File: config.mk
export PLATFORM = asap7
export DESIGN_NAME = lock_timer_ctrl
export DESIGN_NICKNAME = d
export VERILOG_FILES = /design/src/rtl/lock_timer_pkg.sv /design/src/rtl/tick_prescaler.sv /design/src/rtl/lock_timer_ctrl.sv
export SDC_FILE = /design/constraint.sdc
export NUM_CORES = 1
export LEC_CHECK = 0
export BUFFER_PORTS_ARGS = -buffer_cell BUFx3_ASAP7_75t_R
export CORE_MARGIN = 1
export CORE_UTILIZATION = 60
export CORNER = BC
export DETAILED_ROUTE_END_ITERATION = 6
export PLACE_DENSITY = 0.82
export SLEW_MARGIN = 20
export SYNTH_ARGS = -nofsm -noshare
export SYNTH_HDL_FRONTEND = slang
export SYNTH_HIERARCHICAL = 1
export SYNTH_MINIMUM_KEEP_SIZE = 0
export SYNTH_SLANG_ARGS = --single-unit
File: constraint.sdc
# times in ps, capacitances in fF
create_clock -name clk -period 330 [get_ports clk]
set_input_delay 66 -clock clk [delete_from_list [all_inputs] [get_ports clk]]
set_output_delay 66 -clock clk [all_outputs]
set_load 1 [all_outputs]
File: src/rtl/lock_timer_pkg.sv
// lock_timer_pkg: shared state encoding and sizing helpers for the lock timer
package lock_timer_pkg;

    typedef enum logic [1:0] {
        IDLE = 2'd0,
        RUN  = 2'd1,
        DONE = 2'd2
    } state_t;

    function automatic int div_of(input int clk_hz, input int tick_hz);
        return clk_hz / tick_hz;
    endfunction

    function automatic int pre_width(input int div);
        return (div > 1) ? $clog2(div) : 1;
    endfunction

endpackage

File: src/rtl/tick_prescaler.sv
// tick_prescaler: free-running divide-by-DIV counter emitting a one-cycle tick
module tick_prescaler
    import lock_timer_pkg::*;
#(
    parameter int DIV = 100
) (
    input  logic clk,
    input  logic rst_n,
    output logic tick
);

    localparam int PW = pre_width(DIV);
    localparam logic [PW-1:0] LAST = PW'(DIV - 1);

    logic [PW-1:0] r_cnt;

    // counts 0..DIV-1 and wraps; only reset ever clears it
    always_ff @(posedge clk) begin
        if (!rst_n) r_cnt <= '0;
        else r_cnt <= (r_cnt == LAST) ? '0 : r_cnt + PW'(1);
    end

    assign tick = (r_cnt == LAST);

endmodule

File: src/rtl/lock_timer_ctrl.sv
// lock_timer_ctrl: scan tick, one-second tick and loadable seconds countdown.
// Optional macro LOCK_TIMER_PAUSE_EN adds a pause input that freezes the countdown.
module lock_timer_ctrl
    import lock_timer_pkg::*;
#(
    parameter int CLK_HZ  = 100000000,
    parameter int TICK_HZ = 100,
    parameter int SEC_W   = 8
) (
    input  logic             clk,
    input  logic             rst_n,
    input  logic             start,
    input  logic             cancel,
`ifdef LOCK_TIMER_PAUSE_EN
    input  logic             pause,
`endif
    input  logic [SEC_W-1:0] load_sec,
    output logic             tick_100hz,
    output logic             sec_pulse,
    output logic             busy,
    output logic [SEC_W-1:0] remain_sec,
    output logic             expire
);

    localparam int DIV = div_of(CLK_HZ, TICK_HZ);
    localparam int SW  = pre_width(TICK_HZ);
    localparam logic [SW-1:0] SUB_LAST = SW'(TICK_HZ - 1);

    generate
        if ((CLK_HZ % TICK_HZ) != 0 || DIV < 2) begin : g_bad_div
            $error("lock_timer_ctrl: CLK_HZ must be an exact multiple (>=2x) of TICK_HZ");
        end
    endgenerate

    state_t           r_state;
    logic [SW-1:0]    r_sub;
    logic [SEC_W-1:0] r_remain;
    logic             r_busy;
    logic             r_expire;
    logic             r_sec_pulse;
    logic             w_tick;
    logic             w_pause;
    logic             w_start;
    logic             w_load_zero;
    logic             w_count;

    tick_prescaler #(.DIV(DIV)) u_pre (
        .clk   (clk),
        .rst_n (rst_n),
        .tick  (w_tick)
    );

`ifdef LOCK_TIMER_PAUSE_EN
    assign w_pause = pause;
`else
    assign w_pause = 1'b0;
`endif

    // cancel always beats a simultaneous start
    assign w_start     = start & ~cancel;
    assign w_load_zero = (load_sec == '0);
    assign w_count     = w_tick & ~w_pause;

    // countdown FSM; outputs are registered so expire/sec_pulse land one cycle after their cause
    always_ff @(posedge clk) begin
        if (!rst_n) begin
            r_state     <= IDLE;
            r_sub       <= '0;
            r_remain    <= '0;
            r_busy      <= 1'b0;
            r_expire    <= 1'b0;
            r_sec_pulse <= 1'b0;
        end else begin
            r_expire    <= 1'b0;
            r_sec_pulse <= 1'b0;
            case (r_state)
                IDLE: begin
                    r_sub <= '0;
                    if (w_start && w_load_zero) begin
                        r_expire <= 1'b1;
                    end else if (w_start) begin
                        r_state  <= RUN;
                        r_busy   <= 1'b1;
                        r_remain <= load_sec;
                    end
                end
                RUN: begin
                    if (cancel) begin
                        r_state  <= IDLE;
                        r_busy   <= 1'b0;
                        r_remain <= '0;
                        r_sub    <= '0;
                    end else if (w_start && w_load_zero) begin
                        r_state  <= IDLE;
                        r_busy   <= 1'b0;
                        r_remain <= '0;
                        r_sub    <= '0;
                        r_expire <= 1'b1;
                    end else if (w_start) begin
                        r_remain <= load_sec;
                        r_sub    <= '0;
                    end else if (w_count && r_sub == SUB_LAST) begin
                        r_sub       <= '0;
                        r_sec_pulse <= 1'b1;
                        r_remain    <= r_remain - SEC_W'(1);
                        if (r_remain == SEC_W'(1)) begin
                            r_state  <= DONE;
                            r_busy   <= 1'b0;
                            r_expire <= 1'b1;
                        end
                    end else if (w_count) begin
                        r_sub <= r_sub + SW'(1);
                    end
                end
                DONE: begin
                    r_state <= IDLE;
                    r_sub   <= '0;
                end
                default: r_state <= IDLE;
            endcase
        end
    end

    assign tick_100hz = w_tick;
    assign sec_pulse  = r_sec_pulse;
    assign busy       = r_busy;
    assign remain_sec = r_remain;
    assign expire     = r_expire;

endmodule

==> out/metrics.yaml, run 1 <==
detailed_routing:
  viasPerCell: 7.04
  dr.pass1.iters: 4
  vias: 2458
  antenna_left: 0
  routedWlPerCell_um: 1.73
  drc: 0
  wl_um: 605
  first_iter_violations: 71
floorplanning:
  coreArea_um2: 55.1
  die_x_um: 9.60
  io_pins: 24
  num_rows: 27
  dieArea_um2: 92.2
  die_h_um: 9.60
  initial_utilization_pct: 62.9
place:
  portBuffers: 23
  gp_congestion: 0.547
  hpwl_um: 462
synth:
  synth_flop_cell: "DFFHQNx1"
  synth_top_area_cell: "DFFHQNx1"
  synthCells: 273
  yosys_warnings: 33
  syn_avg_cell_area_um2: 0.127
  syn_nets: 285
  ys_top_cells_by_count: "DFFHQNx1, INVx1, NAND2x1"
  synth_top_area_share_pct: 33.6
  ys_seq_elements: 40
  ys_types: 39
  synth.cell_area_um2: 34.7
  synthArstFlopShare_pct: 0
  synth_area_leaders: "DFFHQNx1, OA211x2, OR4x1"
  ys_seq_area_share_pct: 33.6
  yosysMostFrequentCell: "DFFHQNx1"
setup_path:
  r2r-start: "u_pre/r_cnt[1]"
  slowest_delay_ps: 55
  cp.arrival_ps: 307
  cp_slowest_cell: "DFFHQNx1"
  crit_top_cell: "OR5x1"
  crit_type: "reg -> reg"
  cp-end-kind: "flip-flop"
  start_kind: "flip-flop"
  crit_required_ps: 362
  crit_fanout: 7
  path_cells: "OR5x1 > OR2x2 > OR4x1 > INVx1 > OR3x1 > AOI21x1 > OR5x1 > XNOR2x2 > AND2x2"
  cp-startpoint: "u_pre/r_cnt[1]"
global_route:
  grt-ovfl-total: 0
  grt_pass1_wl_mm: 1.03
  grt_max_degree: 18
  grt.total_usage_pct: 8.80
  grt_pass1_vias: 2350
pwr:
  powerDensity_nw_per_um2: 10900
  p_leak_nw: 23.1
  ir_worst_vdd_v: 0.00199
clocking:
  cts_sinks: 40
  holdBufCountCts: 0
  cts.path.max_buffers: 2
  cts_setup_buffers: 0
  root_buffer: "BUFx2"
  clock_latency_ps: 39
  path_clk_slew_ps: 26
  ctsResizeCount: 0
  numCtsBuffers: 5
  h-tree-depth: 2
  cts_tree: "done"
timing:
  tns_ps: 0
  worst_hold_slack_ps: 47.2
  max_slew_margin_pct: 79.7
  fmax_mhz: 3630
  min_period_ps: 275
  rsz0062_at_grt: "no"
  tightest_slew_ps: 64.8
  finClkSkew_ps: 3.62
  setup_violations: 0
  fin_crit_sh_pct: 83.4
  drv_slew: 0
  hold_violations: 0
hold_path:
  worstHoldStart: "rst_n"
  hold_path.class: "in -> reg"
status:
  status: "finished, final reports clean"
final_layout:
  nets: 306
  drive_gt1_share_pct: 32.5
  antenna-diode-count: 0
  area_growth_pct: 9.71
flow_run:
  maxCapViolCount: 0
## kinds of logic (layout without fill, tap and decap cells)
| logic type | count (synthesis) | in the layout | share of synthesized area (%) |
|---|---|---|---|
| flops | 40 | 40 | 33.6 |
| compound gates | 66 | 66 | 22.2 |
| xor+xnor | 8 | 8 | 3.70 |
| simple gates | 112 | 112 | 32.0 |
| buf+inv | 47 | 69 | 8.45 |
## power by group
part	total (mW)	internal, mW	switching, mW
registers	0.202	0.191	0.0104
clock network	0.128	0.0687	0.0595
logic	0.0832	0.0474	0.0358
## layout make-up
class | count | area (um^2)
tap | 54 | 1.57
timing repair buffer | 24 | 2.10
clock buffer | 8 | 0.948
sequential | 40 | 11.7
inverter | 37 | 1.68
multi-input combinational | 186 | 20.1
fill | 312 | 17.1
## path summary, 6_finish.rpt
kind	to	slack, ps	cells past startpoint
max	r_sub[4]	55	9
min	r_state[1]	47	2
max reg2reg	r_sub[4]	55	9
min reg2reg	u_pre/r_cnt[4]	50	2
## registers in the layout, indices dropped and copies added, names as in the netlist
register     flops
sec_pulse        1
u_pre/r_cnt     20
expire           1
remain_sec       8
r_sub            7
r_state          2
busy             1
## through the flow
| stage | total power, mW | area [um^2] | utilization [%] | std cells | worst slack, ps |
|---|---|---|---|---|---|
| 2_1_floorplan | 0.276 | 34.7 | - | 273 | 48.7 |
| 6_report | 0.413 | 38.1 | 69.0 | 349 | 54.7 |
| 3_5_place_dp | 0.292 | 37.1 | 67.3 | 341 | 53.1 |
| 5_1_grt | 0.424 | 38.1 | 69.0 | 349 | 47.8 |
| 4_1_cts | 0.414 | 38.1 | 69.0 | 349 | 55.0 |
| 3_3_place_gp | 0.291 | 37.1 | 67.3 | 341 | 56.1 |
## layer usage
metal  wire [um]  track usage, %  vias up  part of all wire (%)
M7             0               0        -                     0
M6             0               0        0                     0
M5            13            2.29        0                   2.1
M4            51            3.19       15                   8.4
M3           317            18.5      118                    52
M2           223            18.6     1302                    37
M1             -               -     1023                     -
## worst max-delay path, delay by kind of cell (launching register included)
kind	cells	cell delay, ps
xor+xnor	1	24
simple gates	6	159
compound gates	1	17
flops	1	54
buf+inv	1	12
## cell usage in the layout (no fill, tap or decap), types with 2 or more instances in the layout
| cell type | count |
|---|---|
| OAI21x1 | 5 |
| INVx2 | 2 |
| AND5x1 | 2 |
| OR3x1 | 10 |
| OR2x2 | 5 |
| XNOR2x2 | 7 |
| OR5x1 | 3 |
| AND2x2 | 10 |
| AND4x1 | 6 |
| AOI221x1 | 2 |
| OA211x2 | 16 |
| NAND2x1 | 19 |
| BUFx2 | 5 |
| BUFx3 | 24 |
| AOI21x1 | 5 |
| AND3x1 | 17 |
| AO32x1 | 2 |
| NOR2x1 | 5 |
| AOI211x1 | 2 |
| AO21x1 | 16 |
| DFFHQNx1 | 40 |
| INVx1 | 34 |
| OR4x2 | 3 |
| AO31x2 | 2 |
| BUFx12 | 2 |
| NOR3x1 | 6 |
| OR3x2 | 3 |
| AO22x1 | 5 |
| OR4x1 | 18 |
| OA21x2 | 9 |
Power figures use the tool's default switching activity.
==> run 2: changes to the inputs <==
--- a/config.mk
+++ b/config.mk
@@ -7,10 +7,10 @@
 export LEC_CHECK = 0
 export BUFFER_PORTS_ARGS = -buffer_cell BUFx3_ASAP7_75t_R
 export CORE_MARGIN = 1
-export CORE_UTILIZATION = 60
+export CORE_UTILIZATION = 54
 export CORNER = BC
 export DETAILED_ROUTE_END_ITERATION = 6
-export PLACE_DENSITY = 0.82
+export PLACE_DENSITY = 0.78
 export SLEW_MARGIN = 20
 export SYNTH_ARGS = -nofsm -noshare
 export SYNTH_HDL_FRONTEND = slang
==> constraint.sdc (replaced) <==
# times in ps, capacitances in fF
create_clock -name clk -period 222 [get_ports clk]
set_input_delay 44.4 -clock clk [delete_from_list [all_inputs] [get_ports clk]]
set_output_delay 44.4 -clock clk [all_outputs]
set_load 1 [all_outputs]
==> out/metrics.yaml, run 2 (synthesis gave the netlist of run 1 again) <==
status:
  status: "finished with violations"
  failed_checks: "setup timing"
clocking:
  clock_latency_ps: 42  # +3 ps
  cts_tree: "done"
  root_buffer: "BUFx2"
  numCtsBuffers: 5  # unchanged
  path_clk_slew_ps: 31  # +6 ps
  h-tree-depth: 2  # unchanged
  cts.path.max_buffers: 2  # unchanged
  holdBufCountCts: 0  # unchanged
  cts_sinks: 40  # unchanged
detailed_routing:
  dr.pass1.iters: 3  # -1
  wl_m3_um: 342  # +7.9%
  first_iter_violations: 34  # -52%
  m4WireLength_um: 61  # +20%
  viasPerCell: 7.01  # -0.50%
  vias: 2691  # +9.5%
  wl_um: 662  # +9.4%
  routedWlPerCell_um: 1.72  # -0.55%
  routed.top_layer: "M5"
  wl_m2_um: 241  # +8.1%
  drc: 0  # unchanged
  antenna_left: 0  # unchanged
flow_run:
  maxCapViolCount: 0  # unchanged
floorplanning:
  io_pins: 24  # unchanged
  die_x_um: 10.0  # +4.3%
  num_rows: 29  # +7.4%
  die_h_um: 10.0  # +4.3%
  coreArea_um2: 62.2  # +13%
  initial_utilization_pct: 55.8  # -7.1 points
  dieArea_um2: 100  # +8.7%
final_layout:
  antenna-diode-count: 0  # unchanged
  nets: 337  # +10%
  largest-register: "u_pre/r_cnt"
  layout_commonest_cell: "BUFx3"
  final_core_util_pct: 66.2  # -2.8 points
  n_fill_cell: 344  # +10%
  drive_gt1_share_pct: 40.2  # +7.6 points
  design_area_um2: 41.2  # +8.2%
  area_growth_pct: 18.7
  register_area_um2: 11.7  # +0.13%
  multi_input_comb_area_um2: 20.3  # +0.80%
  largest_reg_flops: 20  # unchanged
  mostFrequentLayoutCells: "BUFx3, DFFHQNx1, INVx1, NAND2x1, OR4x1"
global_route:
  grt.total_usage_pct: 8.35  # -0.45 points
  grt-ovfl-total: 0  # unchanged
  grt_pass1_wl_mm: 1.07  # +4.7%
  grt_pass1_vias: 2461  # +4.7%
  grt_max_degree: 18  # unchanged
timing:
  min_period_ps: 247  # -28.4 ps
  fmax_mhz: 4050  # +11%
  setup_violations: 20  # +20
  fin_crit_sh_pct: 111  # +28 points
  finClkSkew_ps: 3.89  # +0.272 ps
  hold_violations: 0  # unchanged
  drv_slew: 0  # unchanged
  tightest_slew_ps: 60.9  # -3.86 ps
  max_slew_margin_pct: 81.0  # +1.2 points
  worst_hold_slack_ps: 22.7  # -24.6 ps
  worst_slack_ps: -25.0  # -79.6 ps
  rsz0062_at_grt: "yes"
setup_path:
  r2r_setup_slack_ps: -25  # -80 ps
  crit_fanout: 4  # -3
  r2r-start: "u_pre/r_cnt[4]"
  cp.arrival_ps: 280  # -27 ps
  reg2reg_depth: 10  # +1
  crit_type: "reg -> reg"
  r2r_end: "r_sub[2]"
  cp-startpoint: "u_pre/r_cnt[4]"
  cp-end-kind: "flip-flop"
  start_kind: "flip-flop"
  crit_required_ps: 255  # -107 ps
hold_path:
  hold_end: "u_pre/r_cnt[4]"
  worstHoldStart: "rst_n"
  hold_path.class: "in -> reg"
  holdPathStages: 2  # unchanged
pwr:
  fin_total_pwr_uw: 638  # +54%
  ir_worst_vdd_v: 0.00335  # +68%
  powerDensity_nw_per_um2: 15500  # +43%
  p_leak_nw: 27.6  # +20%
place:
  gp_congestion: 0.539  # -1.4%
  hpwl_um: 489  # +5.8%
  place_area_um2: 39.6  # +6.8%
  portBuffers: 23  # unchanged
==> run 2: cell type report <==
cell class	count	area share, %
clock inverter	2	0.461
inverter	37	4.14
clock buffer	6	1.95
tap	58	4.11
sequential	40	28.4
timing repair buffer	54	11.8
multi-input combinational	187	49.2
==> run 2: routing by layer <==
metal / GRT usage, % / vias up
M1: - / 1087
M2: 17.4 / 1437
M3: 17.9 / 147
M4: 2.86 / 20
M5: 2.13 / 0
M6: 0 / 0
M7: 0 / -
==> run 2: worst max-delay path by stage <==
stage          slack [ps]    endpoint  cells past startpoint
2_1_floorplan         -53    r_sub[4]                     11
3_3_place_gp          -18    r_sub[4]                      9
3_5_place_dp          -20    r_sub[4]                      9
4_1_cts               -25  tick_100hz                      6
5_1_grt               -30  tick_100hz                      6
6_report              -25    r_sub[2]                     10
==> run 2: critical path, stage by stage (launching register included) <==
cell and delay (ps):
DFFHQNx1 42, OR5x1 36, OR2x2 19, OR4x1 27
INVx2 10, OR3x1 15, AOI21x1 11, BUFx3 19
OR3x1 25, OR3x1 24, AOI21x1 8
==> run 2: through the flow <==
stage | setup WS [ps] | setup TNS, ps | instances
detailed placement | -20.4 | -282 | 372
global route | -30.4 | -415 | 384
floorplan | -53.5 | -716 | 273
global placement | -17.9 | -256 | 372
finish | -25.0 | -294 | 384
CTS | -24.8 | -259 | 383
==> run 2: power breakdown <==
part	internal [mW]	switching (mW)	total, mW
Clock	0.0981	0.108	0.206
Combinational	0.0759	0.0581	0.134
Sequential	0.285	0.0130	0.298
==> run 2: timing repair <==
action | in CTS | in global routing
setup buffers | 2 | 1
endpoints found under the setup margin | 20 | 20
gates cloned | 1 | 0
pin swaps | 6 | 2
gates resized for setup | 4 | 0
==> run 3: changes to the inputs <==
--- a/config.mk
+++ b/config.mk
@@ -7,13 +7,11 @@
 export LEC_CHECK = 0
 export BUFFER_PORTS_ARGS = -buffer_cell BUFx3_ASAP7_75t_R
 export CORE_MARGIN = 1
-export CORE_UTILIZATION = 54
+export CORE_UTILIZATION = 53
 export CORNER = BC
 export DETAILED_ROUTE_END_ITERATION = 6
-export PLACE_DENSITY = 0.78
+export PLACE_DENSITY = 0.77
 export SLEW_MARGIN = 20
 export SYNTH_ARGS = -nofsm -noshare
 export SYNTH_HDL_FRONTEND = slang
-export SYNTH_HIERARCHICAL = 1
-export SYNTH_MINIMUM_KEEP_SIZE = 0
 export SYNTH_SLANG_ARGS = --single-unit
==> out/metrics.yaml, run 3 <==
status:
  status: "finished, final reports clean"
hold_path:
  holdPathStages: 3  # +1
  hold_path.class: "in -> reg"
  hold_end: "r_state[1]"
  worstHoldStart: "start"
setup_path:
  start_kind: "flip-flop"
  crit_required_ps: 178  # -77 ps
  cp_slowest_cell: "DFFHQNx1"
  slowest_delay_ps: 41  # about the same
  cp.arrival_ps: 174  # -106 ps
  r2r-start: "u_pre.r_cnt[4]"
  critPathBufInv: 3  # +1
  cp-end-kind: "output pin"
  reg2reg_depth: 8  # -2
  crit_fanout: 2  # -2
  crit_type: "reg -> out"
  crit_top_cell: "BUFx3"
  r2r_setup_slack_ps: 10  # +35 ps
  r2r_end: "remain_sec[2]"
  path_cells: "OR5x1 > BUFx3 > NOR2x2 > NAND3x2 > INVx2 > BUFx3"
  crit_family: "simple AND/OR/NAND/NOR gates"
detailed_routing:
  wl_m3_um: 283  # -17%
  dr.pass1.iters: 2  # -1
  wl_m2_um: 236  # -2.1%
  vias: 2407  # -11%
  m4WireLength_um: 39  # -36%
  wl_um: 571  # -14%
  drc: 0  # unchanged
  viasPerCell: 6.88  # -1.9%
  routed.top_layer: "M5"
  antenna_left: 0  # unchanged
  first_iter_violations: 86  # +150%
  routedWlPerCell_um: 1.63  # -5.4%
synth:
  yosysMostFrequentCell: "DFFHQNx1"
  synth_area_leaders: "DFFHQNx1, AND3x1, NAND2x1"
  synthArstFlopShare_pct: 0  # unchanged
  syn_nets: 263  # -7.7%
  synth_top_area_cell: "DFFHQNx1"
  ys_types: 29  # -26%
  synth_flop_cell: "DFFHQNx1"
  syn_avg_cell_area_um2: 0.126  # -0.75%
  ys_seq_area_share_pct: 36.8  # +3.2 points
  synthCells: 251  # -8.1%
  yosys_warnings: 1  # -97%
  synth_top_area_share_pct: 36.8  # +3.2 points
  synth.cell_area_um2: 31.7  # -8.7%
  ys_seq_elements: 40  # unchanged
  ys_top_cells_by_count: "DFFHQNx1, AND3x1, INVx1"
timing:
  rsz0062_at_grt: "yes"
  tightest_slew_ps: 59.7  # -1.27 ps
  finClkSkew_ps: 3.50  # -0.389 ps
  fmax_mhz: 4570  # +13%
  setup_violations: 0  # -100%
  drv_slew: 0  # unchanged
  worst_slack_ps: 3.38  # +28.3 ps
  hold_violations: 0  # unchanged
  max_slew_margin_pct: 81.4  # +0.40 points
  min_period_ps: 219  # -28.3 ps
  fin_crit_sh_pct: 98.5  # -13 points
clocking:
  cts.path.max_buffers: 2  # unchanged
  cts_tree: "done"
  numCtsBuffers: 5  # unchanged
  holdBufCountCts: 0  # unchanged
  cts_sinks: 40  # unchanged
  path_clk_slew_ps: 28  # -3 ps
  h-tree-depth: 2  # unchanged
  clock_latency_ps: 39  # -3 ps
  root_buffer: "BUFx2"
place:
  portBuffers: 23  # unchanged
  place_ws_ps: 7.28  # +27.6 ps
  hpwl_um: 422  # -14%
  gp_congestion: 0.565  # +4.7%
  place_area_um2: 36.2  # -8.7%
floorplanning:
  io_pins: 24  # unchanged
  initial_utilization_pct: 54.6  # -1.2 points
  num_rows: 28  # -3.4%
  dieArea_um2: 94.6  # -5.6%
  die_h_um: 9.73  # -2.9%
  coreArea_um2: 58.0  # -6.7%
  die_x_um: 9.73  # -2.9%
final_layout:
  largest-register: "u_pre.r_cnt"
  drive_gt1_share_pct: 37.1  # -3.1 points
  nets: 306  # -9.2%
  area_growth_pct: 19.4
  multi_input_comb_area_um2: 18.2  # -9.9%
  n_fill_cell: 324  # -5.8%
  antenna-diode-count: 0  # unchanged
  register_area_um2: 11.7  # -0.13%
  mostFrequentLayoutCells: "BUFx3, DFFHQNx1, AND3x1, INVx1, NAND2x1"
  largest_reg_flops: 20  # unchanged
  layout_commonest_cell: "BUFx3"
  design_area_um2: 37.8  # -8.2%
pwr:
  powerDensity_nw_per_um2: 15600  # +0.79%
  ir_worst_vdd_v: 0.00535  # +60%
  p_leak_nw: 25.5  # -7.4%
flow_run:
  maxCapViolCount: 0  # unchanged
global_route:
  grt_max_degree: 35  # +17
  grt_pass1_wl_um: 950  # -11%
  grt-ovfl-total: 0  # unchanged
  grt.total_usage_pct: 7.52  # -0.84 points
  grt_pass1_vias: 2187  # -11%
==> run 3: cell count changes in the layout (fill, tap and decap cells not counted), sizes merged, moves of 5 or more <==
cell,change
NOR2,+5
OA211,-8
AO21,-8
AO32,+6
OR4,-14
AND3,+10
INV,-12
NOR3,-6
BUF,-7
OR2,+5
==> run 3: per-stage QoR <==
step | utilization [%] | instances | power, mW | TNS (ps) | hold WS [ps]
after floorplan | - | 251 | 0.363 | -55.3 | 43.7
after global placement | 62.4 | 337 | 0.388 | 0 | 44.6
after detailed placement | 62.4 | 337 | 0.388 | 0 | 45.3
after CTS | 65.2 | 350 | 0.592 | 0 | 33.1
after global routing | 65.2 | 350 | 0.603 | -3.74 | 33.8
final | 65.2 | 350 | 0.590 | 0 | 35.4
==> run 3: repair_timing <==
action                     CTS  global route
setup endpoints to repair    1             1
resized for setup            1             0
setup buffers                6             0
pin swaps                    2             2
==> run 3: layer usage <==
metal  track usage [%]  vias up
M1                   -      980
M2                17.4     1308
M3                14.9      106
M4                2.24       13
M5                1.89        0
M6                   0        0
M7                   0        -
==> run 3: worst max-delay path by stage <==
stage	startpoint	to	slack, ps	cells past startpoint
after floorplan	u_pre.r_cnt[0]	u_pre.r_cnt[19]	-27	7
after global placement	u_pre.r_cnt[4]	u_pre.r_cnt[13]	9	7
after detailed placement	u_pre.r_cnt[4]	u_pre.r_cnt[15]	7	7
after CTS	u_pre.r_cnt[1]	tick_100hz	3	6
after global routing	u_pre.r_cnt[2]	tick_100hz	-4	6
final	u_pre.r_cnt[4]	tick_100hz	3	6
==> run 3: cell type report <==
type	count	area share, %
sequential	40	30.9
multi-input combinational	174	48.3
inverter	27	3.16
tap	56	4.32
timing repair buffer	46	10.6
clock buffer	7	2.74
==> run 3: logic make-up after synthesis <==
family | synth area share (%)
simple gates | 33.4
xor+xnor | 4.05
buf+inv | 6.13
compound gates | 19.6
flops | 36.8
==> run 3: where the power goes <==
part / total (mW) / switching [mW] / leakage [nW] / internal [mW]
Sequential: 0.285 / 0.00610 / 6.56 / 0.279
Combinational: 0.0929 / 0.0398 / 18.1 / 0.0530
Clock: 0.212 / 0.0911 / 0.902 / 0.121
==> run 3: tightest hold or removal path, delay by kind of cell <==
family | cells | cell delay (ps)
simple gates | 1 | 18
buf+inv | 2 | 25
